===== config.mk =====
export PLATFORM = ihp-sg13g2
export DESIGN_NAME = plab4_net_router_input_terminal_ctrl_tdm_flat
export DESIGN_NICKNAME = d
export VERILOG_FILES = /design/src/rtl/plab4_net_tdm_pkg.sv /design/src/rtl/plab4_net_router_input_terminal_ctrl_tdm_if.sv /design/src/rtl/plab4_net_tdm_slot_sched.sv /design/src/rtl/plab4_net_router_input_terminal_ctrl_tdm.sv /design/src/flat_wrapper.sv
export SDC_FILE = /design/constraint.sdc
export NUM_CORES = 1
export LEC_CHECK = 0
export BUFFER_PORTS_ARGS = -buffer_cell sg13g2_buf_1
export CORE_AREA = 17 17 80 83
export DETAILED_ROUTE_END_ITERATION = 7
export DIE_AREA = 0 0 97 100
export GPL_TIMING_DRIVEN = 0
export HOLD_SLACK_MARGIN = 0.06
export PLACE_DENSITY_LB_ADDON = 0.12
export SLEW_MARGIN = 0
export SYNTH_ARGS = -nofsm -noshare
export SYNTH_HDL_FRONTEND = slang
export SYNTH_SLANG_ARGS = --single-unit

===== constraint.sdc =====
create_clock -name clk -period 1 [get_ports clk]
set_clock_uncertainty 0.15 [all_clocks]
set_input_delay 0.3 -clock clk [delete_from_list [all_inputs] [get_ports clk]]
set_output_delay 0.3 -clock clk [all_outputs]
set_load 0.01 [all_outputs]

===== src/rtl/plab4_net_tdm_pkg.sv =====
// Shared constants and helpers for the TDM-protected ring router input controls.
package plab4_net_tdm_pkg;

  localparam int PORT_WEST = 0;
  localparam int PORT_TERM = 1;
  localparam int PORT_EAST = 2;

  // Ring injection needs two free slots so a flit can never take the last
  // buffer of the ring and deadlock it.
  localparam int BUBBLE_FREE_MIN = 2;

  // Width of an id field for n values, never narrower than one bit.
  function automatic int dom_nbits(input int n);
    return (n <= 1) ? 1 : $clog2(n);
  endfunction

endpackage


===== src/rtl/plab4_net_router_input_terminal_ctrl_tdm_if.sv =====
// Head-flit / arbiter handshake between the terminal input queue and the ring router.
interface plab4_net_router_input_terminal_ctrl_tdm_if
  import plab4_net_tdm_pkg::*;
#(
  parameter int p_num_routers    = 8,
  parameter int p_num_domains    = 2,
  parameter int p_num_free_nbits = 2
);

  localparam int RW = dom_nbits(p_num_routers);
  localparam int DW = dom_nbits(p_num_domains);

  logic [RW-1:0]               dest;
  logic [DW-1:0]               in_domain;
  logic                        in_val;
  logic                        in_rdy;
  logic [p_num_free_nbits-1:0] num_free_west;
  logic [p_num_free_nbits-1:0] num_free_east;
  logic [2:0]                  reqs;
  logic [2:0]                  grants;

  modport master (
    output dest, in_domain, in_val, num_free_west, num_free_east, grants,
    input  in_rdy, reqs
  );

  modport slave (
    input  dest, in_domain, in_val, num_free_west, num_free_east, grants,
    output in_rdy, reqs
  );

endinterface


===== src/rtl/plab4_net_tdm_slot_sched.sv =====
// Static time-division scheduler: slot counter, owning-domain pointer and guard decode.
module plab4_net_tdm_slot_sched
  import plab4_net_tdm_pkg::*;
#(
  parameter int p_num_domains  = 2,
  parameter int p_slot_cycles  = 4,
  parameter int p_guard_cycles = 1
)(
  input  logic                                clk,
  input  logic                                reset,
  output logic [dom_nbits(p_num_domains)-1:0] cur_domain,
  output logic                                guard
);

  // One spare bit so the guard start can equal p_slot_cycles when there is no guard.
  localparam int CW = $clog2(p_slot_cycles) + 1;
  localparam int DW = dom_nbits(p_num_domains);

  localparam logic [CW-1:0] SLOT_LAST   = CW'(p_slot_cycles - 1);
  localparam logic [CW-1:0] GUARD_START = CW'(p_slot_cycles - p_guard_cycles);
  localparam logic [DW-1:0] DOM_LAST    = DW'(p_num_domains - 1);

  logic [CW-1:0] slot_cnt;
  logic [CW-1:0] slot_cnt_nxt;
  logic [DW-1:0] dom_nxt;

  always_ff @(posedge clk or negedge reset) begin
    if (!reset) begin
      slot_cnt   <= '0;
      cur_domain <= '0;
    end else begin
      slot_cnt   <= slot_cnt_nxt;
      cur_domain <= dom_nxt;
    end
  end

  // The schedule never skips idle domains, so slot timing leaks nothing about traffic.
  always_comb begin
    slot_cnt_nxt = slot_cnt + CW'(1);
    dom_nxt      = cur_domain;
    if (slot_cnt == SLOT_LAST) begin
      slot_cnt_nxt = '0;
      dom_nxt      = (cur_domain == DOM_LAST) ? '0 : cur_domain + DW'(1);
    end
  end

  assign guard = (slot_cnt >= GUARD_START);

endmodule


===== src/rtl/plab4_net_router_input_terminal_ctrl_tdm.sv =====
// Terminal injection control: greedy ring routing, bubble flow control and
// per-domain TDM gating of head-flit requests.
module plab4_net_router_input_terminal_ctrl_tdm
  import plab4_net_tdm_pkg::*;
#(
  parameter int p_router_id      = 0,
  parameter int p_num_routers    = 8,
  parameter int p_num_free_nbits = 2,
  parameter int p_num_domains    = 2,
  parameter int p_slot_cycles    = 4,
  parameter int p_guard_cycles   = 1,
  parameter bit p_protect        = 1'b1
)(
  input  logic                                      clk,
  input  logic                                      reset,
  plab4_net_router_input_terminal_ctrl_tdm_if.slave bus,
  output logic [dom_nbits(p_num_domains)-1:0]       cur_domain,
  output logic                                      guard
);

  localparam int RW = dom_nbits(p_num_routers);

  // Hop arithmetic carries an extra bit so non-power-of-2 rings do not truncate.
  localparam logic [RW:0] N_EXT  = (RW+1)'(p_num_routers);
  localparam logic [RW:0] ID_EXT = (RW+1)'(p_router_id);

  plab4_net_tdm_slot_sched #(
    .p_num_domains  (p_num_domains),
    .p_slot_cycles  (p_slot_cycles),
    .p_guard_cycles (p_guard_cycles)
  ) u_sched (
    .clk        (clk),
    .reset      (reset),
    .cur_domain (cur_domain),
    .guard      (guard)
  );

  logic [RW:0] east_sum;
  logic [RW:0] east_hops;
  logic [RW:0] west_hops;
  logic [2:0]  route;

  always_comb begin
    east_sum  = {1'b0, bus.dest} + (N_EXT - ID_EXT);
    east_hops = (east_sum >= N_EXT) ? east_sum - N_EXT : east_sum;
    west_hops = N_EXT - east_hops;
    route     = '0;
    if (bus.dest == ID_EXT[RW-1:0])
      route[PORT_TERM] = 1'b1;
    else if (east_hops <= west_hops)
      route[PORT_EAST] = 1'b1;
    else
      route[PORT_WEST] = 1'b1;
  end

  logic dom_ok;
  logic elig;
  logic west_ok;
  logic east_ok;
  logic [2:0] reqs_c;

  // Reset gates requests directly because the domain match alone would pass at domain 0.
  assign dom_ok  = !p_protect || ((bus.in_domain == cur_domain) && !guard);
  assign elig    = reset && bus.in_val && dom_ok;
  assign west_ok = (32'(bus.num_free_west) >= BUBBLE_FREE_MIN);
  assign east_ok = (32'(bus.num_free_east) >= BUBBLE_FREE_MIN);

  always_comb begin
    reqs_c = '0;
    if (elig) begin
      if (route[PORT_TERM])
        reqs_c = route;
      else if (route[PORT_EAST] && east_ok)
        reqs_c = route;
      else if (route[PORT_WEST] && west_ok)
        reqs_c = route;
    end
  end

  assign bus.reqs   = reqs_c;
  assign bus.in_rdy = |(reqs_c & bus.grants);

endmodule


===== src/flat_wrapper.sv =====
// flat-port wrapper written by rule: the top's interface ports become plain ports
module plab4_net_router_input_terminal_ctrl_tdm_flat import plab4_net_tdm_pkg::*;
#(
  parameter int p_router_id      = 0,
  parameter int p_num_routers    = 8,
  parameter int p_num_free_nbits = 2,
  parameter int p_num_domains    = 2,
  parameter int p_slot_cycles    = 4,
  parameter int p_guard_cycles   = 1,
  parameter bit p_protect        = 1'b1
)
  (clk, reset, cur_domain, guard, bus_dest, bus_in_domain, bus_in_val, bus_num_free_west, bus_num_free_east, bus_grants, bus_in_rdy, bus_reqs);
  plab4_net_router_input_terminal_ctrl_tdm_if #(.p_num_routers(p_num_routers), .p_num_domains(p_num_domains), .p_num_free_nbits(p_num_free_nbits)) bus_i ();
  input  logic clk;
  input  logic reset;
  output logic [dom_nbits(p_num_domains)-1:0] cur_domain;
  output logic guard;
  input wire logic [$bits(bus_i.dest)-1:0] bus_dest;
  input wire logic [$bits(bus_i.in_domain)-1:0] bus_in_domain;
  input wire logic [$bits(bus_i.in_val)-1:0] bus_in_val;
  input wire logic [$bits(bus_i.num_free_west)-1:0] bus_num_free_west;
  input wire logic [$bits(bus_i.num_free_east)-1:0] bus_num_free_east;
  input wire logic [$bits(bus_i.grants)-1:0] bus_grants;
  output wire logic [$bits(bus_i.in_rdy)-1:0] bus_in_rdy;
  output wire logic [$bits(bus_i.reqs)-1:0] bus_reqs;
  assign bus_i.dest = bus_dest;
  assign bus_i.in_domain = bus_in_domain;
  assign bus_i.in_val = bus_in_val;
  assign bus_i.num_free_west = bus_num_free_west;
  assign bus_i.num_free_east = bus_num_free_east;
  assign bus_i.grants = bus_grants;
  assign bus_in_rdy = bus_i.in_rdy;
  assign bus_reqs = bus_i.reqs;
  plab4_net_router_input_terminal_ctrl_tdm #(.p_router_id(p_router_id), .p_num_routers(p_num_routers), .p_num_free_nbits(p_num_free_nbits), .p_num_domains(p_num_domains), .p_slot_cycles(p_slot_cycles), .p_guard_cycles(p_guard_cycles), .p_protect(p_protect)) u_core (.clk(clk), .reset(reset), .bus(bus_i), .cur_domain(cur_domain), .guard(guard));
endmodule

==> results of run 1 <==
==> report_power, final <==
part	total (uW)	internal [uW]	switching, uW
Combinational	36.3	20.1	16.2
Clock	97.6	58.4	39.0
Sequential	215	215	0
==> registers in the layout, summed over array words and instances (netlist names) <==
name and cells:
u_core.u_sched.slot_cnt 3, u_core.u_sched.cur_domain 1
==> area by class of cell <==
class,count,area (um2)
Timing Repair Buffer,23,200
Multi-Input combinational cell,21,229
Fill cell,282,3100
Clock buffer,3,27.2
Inverter,2,10.9
Sequential cell,4,203
==> placed cells by master, fill, tap and decap left out <==
cell and instances:
buf_1 13, buf_2 12, dfrbpq_2 4, nand3_1 3
nor2_1 3, xor2_1 2, a21oi_2 2, inv_1 2
nand4_1 2, xnor2_1 1, or3_1 1, nor2_2 1
or2_1 1, o21ai_1 1, nand2b_1 1, mux2_1 1
nand2_1 1, and2_1 1, buf_8 1
==> cells by family (layout without fill, tap and decap cells) <==
kind of cell / count (synthesis) / after routing
AO/OA/AOI/OAI: 3 / 3
XOR/XNOR: 3 / 3
buffers and inverters: 2 / 28
flip-flops: 4 / 4
multiplexers: 1 / 1
AND/OR/NAND/NOR: 14 / 14
==> worst min path at each step <==
stage                               start                         end  slack (ps)  depth (start not counted)
2_1_floorplan  u_core.u_sched.slot_cnt[0]  u_core.u_sched.slot_cnt[0]         120                          1
3_3_place_gp   u_core.u_sched.slot_cnt[2]  u_core.u_sched.slot_cnt[2]         140                          1
3_5_place_dp   u_core.u_sched.slot_cnt[2]  u_core.u_sched.slot_cnt[2]         140                          1
4_1_cts         u_core.u_sched.cur_domain   u_core.u_sched.cur_domain         150                          1
5_1_grt        u_core.u_sched.slot_cnt[2]  u_core.u_sched.slot_cnt[2]         150                          1
6_report       u_core.u_sched.slot_cnt[2]  u_core.u_sched.slot_cnt[2]         140                          1
==> Yosys cell counts <==
master,number,area (um2)
a21oi_1,1,9.07
a21oi_2,1,14.5
and2_1,1,9.07
dfrbpq_1,4,196
inv_1,2,10.9
mux2_1,1,18.1
nand2_1,1,7.26
nand2b_1,1,9.07
nand3_1,3,27.2
nand4_1,2,21.8
nor2_1,4,29.0
o21ai_1,1,9.07
or2_1,1,9.07
or3_1,1,12.7
xnor2_1,1,14.5
xor2_1,2,29.0
==> repair_timing <==
item                       CTS  global route
gates resized for setup     13             2
setup buffers                4             2
setup endpoints to repair    5             5
pin swaps                    6             0
cloned                       0             0
hold buffers                 0             0
==> critical path, cell delays in order <==
cell and delay [ps]:
buf_1 60, xnor2_1 80, nand4_1 90, buf_2 120, nor2_1 60, buf_2 90
==> per-layer routing <==
metal | part of all wire | wire (um) | global-route usage
Metal2 | 0.37 | 423 | 0.0320
Metal3 | 0.62 | 711 | 0.0410
Metal4 | 0.0044 | 5 | 0
Metal5 | 0 | 0 | 0
==> stage by stage <==
stage	hold WS, ps	power [uW]	cell area (um2)	setup WS (ps)	cells
after floorplan	121	227	432	-134	27
after global placement	140	245	555	-408	44
after detailed placement	141	244	555	-368	44
after CTS	146	352	651	-246	51
after global routing	150	367	670	-319	53
final	140	349	670	-245	53
==> impl_metrics.toml, run 1 <==
[status]
status = "complete, but fails checks"
violations = "negative setup slack"

[grt]
grt_pass1_vias = 300
grt_max_degree = 6
antenna_found_initial = 0
grtUsageTotal = 0.0187
grt_overflow = 0
grt_pass1_wl_um = 1810

[min_path]
worstHoldPathType = "reg -> reg"

[worst_setup_path]
path_class = "in -> out"
cp.arrival_ps = 800
crit_required_ps = 550
timing.reg2reg.setup_slack_ps = 170
r2r-start = "u_core.u_sched.slot_cnt[0]"
cp-end-kind = "primary output"
worstSetupStartpointType = "input pin"
r2r-end = "u_core.u_sched.cur_domain"
startpoint = "bus_in_domain"
crit_fanout = 4
crit_end = "bus_reqs[0]"
r2r_cells = 4

[detailed_routing]
vias = 269
drc_errors = 0
wl_per_cell_um = 21.5
initialDrtViolationCount = 1
vias_per_cell = 5.08
postRouteAntennaNets = 0
drt-total-wl_um = 1140
drtPass1Iterations = 2

[clocking]
clockBufferDepth = 2
cts_tree = "done"
clk-insertion-delay-late_ps = 130
cts_buffers = 3
cts.sinks = 4
path_clk_slew_ps = 30
cts-root-buf = "buf_2"
cts_max_level = 1

[timing]
period_share = 1.25
drv_fanout = 0
fmax_mhz = 803
period_minus_slack_ps = 1250
slew_headroom = 0.951
worst_slew_pin_slew_ps = 123
setup_viol = 5
rsz0062_at_grt = "true"
finalHoldViolations = 0
finalWorstSetupSlack_ps = -245
drv_slew = 0
setup_tns_ps = -986

[layout]
layout.nets = 69
drive_above_1_share = 0.377
final_util = 0.177
syn2layout_area_growth_pct = 57.0
diodes = 0

[flow_run]
maxCapViolCount = 0

[die]
coreArea_um2 = 3770
nWellTaps = 0
rows = 16
num_io_pins = 20
fp.dieW_um = 97
dieHeight_um = 100
dieArea_um2 = 9700
start_util = 0.113

[synthesis]
synth-compound-area-share = 0.0766
synthMuxAreaShare = 0.0426
synth_area_um2 = 426
synth-seq-cells = 4
yosys.area_share.simple = 0.294
synthXorXnorAreaFrac = 0.102
avgSynthCellArea_um2 = 15.8
synthCells = 27
synth_nets = 41
ys_seq_area_frac = 0.460
yosys_warnings = 1
synth_comb_area_leader = "simple AND/OR/NAND/NOR gates"
ys_types = 16

[placement]
dp.final_hpwl_um = 919
port_buffers = 17
gp_congestion = 0.563

[power_and_ir_drop]
power_leakage_uw = 0.195
powerDensity_nw_per_um2 = 522
ir_worst_vdd_mv = 5.76
Note: power is estimated with default switching activity, not from simulation.
==> run 2: changes to the inputs <==
--- a/config.mk
+++ b/config.mk
@@ -12,6 +12,7 @@
 export GPL_TIMING_DRIVEN = 0
 export HOLD_SLACK_MARGIN = 0.06
 export PLACE_DENSITY_LB_ADDON = 0.12
+export SKIP_CTS_REPAIR_TIMING = 1
 export SLEW_MARGIN = 0
 export SYNTH_ARGS = -nofsm -noshare
 export SYNTH_HDL_FRONTEND = slang
==> run 2 against run 1 <==
  * The flow still finishes with violations (negative setup slack)
  * Flip-flop and latch count unchanged
  * Sequential share of layout area decreased by 2.3 points
  * Critical path type unchanged
  * Core utilization increased by 1.2 points
  * Critical endpoint is now bus_in_rdy
  * Worst setup slack improved by 7.5 ps
==> impl_metrics.toml, run 2 (synthesized netlist as in run 1, its figures left out) <==
[timing]
finalHoldViolations = 0
rsz0062_at_grt = "true"
period_minus_slack_ps = 1240
finalWorstSetupSlack_ps = -238
drv_fanout = 0
worst_slew_pin_slew_ps = 120
drv_slew = 0
fmax_mhz = 808
setup_tns_ps = -922
slew_headroom = 0.952
period_share = 1.24
setup_viol = 4

[detailed_routing]
initialDrtViolationCount = 2
vias_per_cell = 5.25
wl_per_cell_um = 21.8
route.metal3.wl_um = 730
drtPass1Iterations = 2
postRouteAntennaNets = 0
metal2Wirelength_um = 428
vias = 278
drc_errors = 0
drt-total-wl_um = 1160
route.metal4.wl_um = 0

[grt]
grt_overflow = 0
antenna_found_initial = 0
grt_pass1_wl_um = 1680
grt_pass1_vias = 284
grt_max_degree = 6
grtUsageTotal = 0.0176

[die]
dieHeight_um = 100
rows = 16
dieArea_um2 = 9700
fp.dieW_um = 97
num_io_pins = 20
nWellTaps = 0
coreArea_um2 = 3770
start_util = 0.113

[worst_setup_path]
cp.arrival_ps = 790
worstSetupStartpointType = "input pin"
r2r-end = "u_core.u_sched.cur_domain"
r2r_cells = 4
r2r-start = "u_core.u_sched.slot_cnt[0]"
crit_required_ps = 550
path_class = "in -> out"
crit_fanout = 4
cp-end-kind = "primary output"
timing.reg2reg.setup_slack_ps = 200

[clocking]
cts_max_level = 1
path_clk_slew_ps = 30
cts-root-buf = "buf_2"
cts_buffers = 3
cts.sinks = 4
clk-insertion-delay-late_ps = 140
clockBufferDepth = 2
cts_tree = "done"

[layout]
final_cell_mix = "buf_1 (13), buf_2 (10), nor2_2 (3), nand3_1 (3), dfrbpq_2 (3)"
diodes = 0
fillers = 278
final_common_cell = "buf_1"
top_regs = "u_core.u_sched.slot_cnt: 3 flops, u_core.u_sched.cur_domain: 1 flops"
syn2layout_area_growth_pct = 68.1
largest_register = "u_core.u_sched.slot_cnt"
layout.nets = 69
largest_reg_flops = 3
drive_above_1_share = 0.396

[status]
violations = "negative setup slack"
status = "complete, but fails checks"

[power_and_ir_drop]
p_sw_uw = 56.6
switching_share = 0.158
powerDensity_nw_per_um2 = 499
ir_worst_vdd_mv = 5.78
clkPwrFrac = 0.274
combPwrFrac = 0.124
p_seq_frac = 0.602
power.total_uw = 358
internal-power_uw = 301
power_leakage_uw = 0.194

[min_path]
worstHoldPathType = "reg -> reg"
min_path_cells = 1
hold_path_startpoint = "u_core.u_sched.slot_cnt[0]"
worst_hold_path.endpoint = "u_core.u_sched.slot_cnt[0]"

[placement]
gp_congestion = 0.563
dp.final_hpwl_um = 919
port_buffers = 17

[flow_run]
maxCapViolCount = 0
## run 2: final cells by class
class | instances | area, um2 | share of cell area
Clock buffer | 3 | 27.2 | 0.0380
Inverter | 2 | 10.9 | 0.0152
Multi-Input combinational cell | 21 | 236 | 0.329
Sequential cell | 4 | 201 | 0.281
Timing Repair Buffer | 23 | 241 | 0.337
## run 2: stage by stage
| step | std cells | cell area (um2) | util | hold slack (ps) | setup WS (ps) |
|---|---|---|---|---|---|
| 4_1_cts | 47 | 582 | 0.154 | 150 | -377 |
| 3_5_place_dp | 44 | 555 | 0.147 | 141 | -368 |
| 3_3_place_gp | 44 | 555 | 0.147 | 140 | -408 |
| 5_1_grt | 53 | 717 | 0.190 | 118 | -305 |
| 6_report | 53 | 717 | 0.190 | 113 | -238 |
| 2_1_floorplan | 27 | 432 | - | 121 | -134 |
## run 2: per-layer routing
metal   up-vias  global-route usage  part of all wire
Metal2      131              0.0288              0.37
Metal4        0                   0                 0
Metal5        -                   0                 0
Metal1      147                   -                 -
Metal3        0              0.0395              0.63
## run 2: power groups by stage
stage | sequential [uW] | combinational, uW | clock (uW)
after floorplan | 215 | 12.3 | 0
after global placement | 215 | 30.1 | 0
after detailed placement | 215 | 29.4 | 0
after CTS | 213 | 29.6 | 100
after global routing | 215 | 48.0 | 112
final | 215 | 44.4 | 98.0
## run 2: how the worst max path moves through the flow
stage                     cells past startpoint                  startpoint           to
after floorplan                               3               bus_in_domain  bus_reqs[0]
after global placement                        4                       reset  bus_reqs[2]
after detailed placement                      4                       reset  bus_reqs[1]
after CTS                                     4                       reset  bus_reqs[1]
after global routing                          5  u_core.u_sched.slot_cnt[1]   bus_in_rdy
final                                         6               bus_in_domain   bus_in_rdy
## run 2: worst max-delay path: stages
cell     delay [ps]
buf_1            60
xnor2_1          80
nand4_1         100
buf_4           110
a21oi_2          50
buf_2            90
==> run 3: changes to the inputs <==
--- a/config.mk
+++ b/config.mk
@@ -5,6 +5,7 @@
 export SDC_FILE = /design/constraint.sdc
 export NUM_CORES = 1
 export LEC_CHECK = 0
+export ABC_AREA = 1
 export BUFFER_PORTS_ARGS = -buffer_cell sg13g2_buf_1
 export CORE_AREA = 17 17 80 83
 export DETAILED_ROUTE_END_ITERATION = 7
==> run 3 against run 2 <==
  * The run still ends with negative setup slack unresolved
  * Maximum frequency is 4.0% lower
  * Sequential power hardly changed
  * Core utilization is 0.63 points higher
  * Wire length is 0.17% higher
  * Flip-flop and latch count stayed put
  * Worst setup slack worse by 52 ps
  * Non-clock buffer count is 1 lower
  * Synthesized cell count is 30% higher
  * Largest power group unchanged
==> impl_metrics.toml, run 3 <==
[die]
coreArea_um2 = 3770
dieArea_um2 = 9700
dieHeight_um = 100
start_util = 0.121
fp.dieW_um = 97
num_io_pins = 20
rows = 16
nWellTaps = 0

[detailed_routing]
initialDrtViolationCount = 6
route.metal3.wl_um = 358
metal2Wirelength_um = 801
route.metal4.wl_um = 0
drc_errors = 0
drtPass1Iterations = 2
vias_per_cell = 4.23
wl_per_cell_um = 19.3
postRouteAntennaNets = 0
vias = 254
drt-total-wl_um = 1160

[timing]
finalWorstSetupSlack_ps = -290
slew_headroom = 0.963
rsz0062_at_grt = "true"
setup_tns_ps = -1080
drv_fanout = 0
setup_viol = 5
finalHoldViolations = 0
worst_slew_pin_slew_ps = 91.8
fmax_mhz = 775
period_share = 1.29
drv_slew = 0
period_minus_slack_ps = 1290

[grt]
grt_pass1_vias = 250
grt_max_degree = 6
antenna_found_initial = 0
grtUsageTotal = 0.0175
grt_overflow = 0
grt_pass1_wl_um = 1630

[synthesis]
synthCells = 35
synth_area_um2 = 455
synth-seq-cells = 4
synth_nets = 49
ys_top_cells_by_count = "inv_1 (6), nand2_1 (6), nor2_1 (6)"
synthFlopType = "dfrbpq_1"
ys_seq_area_frac = 0.430
ys_types = 12
avgSynthCellArea_um2 = 13.0
synth_top_cell_by_area = "dfrbpq_1"
yosys-top-cells-area = "dfrbpq_1 (43%), nand2_1 (9.6%), nor2_1 (9.6%), inv_1 (7.2%), xor2_1 (6.4%)"
synth_top_area_frac = 0.430
yosys_warnings = 1

[layout]
diodes = 0
final_common_cell = "buf_1"
final_cell_mix = "buf_1 (15), buf_2 (8), inv_1 (5)"
final_area_um2 = 740
syn2layout_area_growth_pct = 62.5
fillers = 287
top_regs = "u_core.u_sched.slot_cnt: 3 flops, u_core.u_sched.cur_domain: 1 flops"
fin_cells = 60
largest_register = "u_core.u_sched.slot_cnt"
layout.nets = 76
largest_reg_flops = 3
drive_above_1_share = 0.367

[worst_setup_path]
crit_required_ps = 550
worstSetupStartpointType = "input pin"
crit_fanout = 4
path_class = "in -> out"
cp-end-kind = "primary output"
cp.arrival_ps = 840

[placement]
place_ws_ps = -436
placed_area_um2 = 582
dpl.cell_count = 52
port_buffers = 17
gp_congestion = 0.439
dp.final_hpwl_um = 1010

[clocking]
cts.sinks = 4
cts_tree = "done"
cts_buffers = 3
cts-root-buf = "buf_2"
path_clk_slew_ps = 30
clk-insertion-delay-late_ps = 130
clockBufferDepth = 2
cts_max_level = 1

[status]
violations = "negative setup slack"
status = "complete, but fails checks"

[flow_run]
maxCapViolCount = 0

[min_path]
worstHoldPathType = "reg -> reg"

[power_and_ir_drop]
power_leakage_uw = 0.191
power.total_uw = 354
ir_worst_vdd_mv = 1.29
powerDensity_nw_per_um2 = 478
run 3: cell types whose count changed in the layout (fill, tap and decap cells not counted), moves of 2 or more:
cell     change
buf_1        +2
nand2_2      +4
nor2_1       +3
buf_2        -2
inv_1        +3
run 3: power by group:
group          internal [uW]  switching (uW)
Combinational           26.3            16.3
Sequential               215               0
Clock                   58.4            37.6
run 3: final timing paths:
kind | from | end | slack (ps) | cells after the start
min in group asynchronous | reset | u_core.u_sched.slot_cnt[1] | 180 | 1
min reg2reg | u_core.u_sched.slot_cnt[0] | u_core.u_sched.slot_cnt[0] | 140 | 1
max reg2reg | u_core.u_sched.slot_cnt[0] | u_core.u_sched.cur_domain | 220 | 4
max in group asynchronous | reset | u_core.u_sched.slot_cnt[2] | 500 | 1
max | bus_in_domain | bus_in_rdy | -290 | 6
min | u_core.u_sched.slot_cnt[0] | u_core.u_sched.slot_cnt[0] | 140 | 1
run 3: final cells by class:
type | count | area, um2 | share of cell area
inverter | 6 | 34.5 | 0.0466
sequential | 4 | 201 | 0.272
clock buffer | 3 | 27.2 | 0.0368
timing repair buffer | 22 | 223 | 0.301
multi-input combinational | 25 | 254 | 0.343
run 3: critical path, stage by stage:
cell,delay [ps]
buf_16,60
xnor2_1,90
nor2b_2,160
nand3_1,100
nand3_1,50
buf_2,90
run 3: per-stage QoR:
step                      utilization  hold WS (ps)
after floorplan                     -           120
after global placement          0.154           136
after detailed placement        0.154           136
after CTS                       0.162           145
after global routing            0.196           151
final                           0.196           140
run 3: metal layers:
metal | part of all wire | global-route usage | up-vias
Metal1 | - | - | 160
Metal2 | 0.69 | 0.0517 | 94
Metal3 | 0.31 | 0.0228 | 0
Metal4 | 0 | 0 | 0
Metal5 | 0 | 0 | -
run 3: cells by family (layout without fill, tap and decap cells):
logic type	Yosys count	in the layout	share of synthesized area
compound gates	2	2	0.0398
xor+xnor	3	3	0.0956
buf+inv	6	31	0.0717
simple gates	20	20	0.363
flops	4	4	0.430
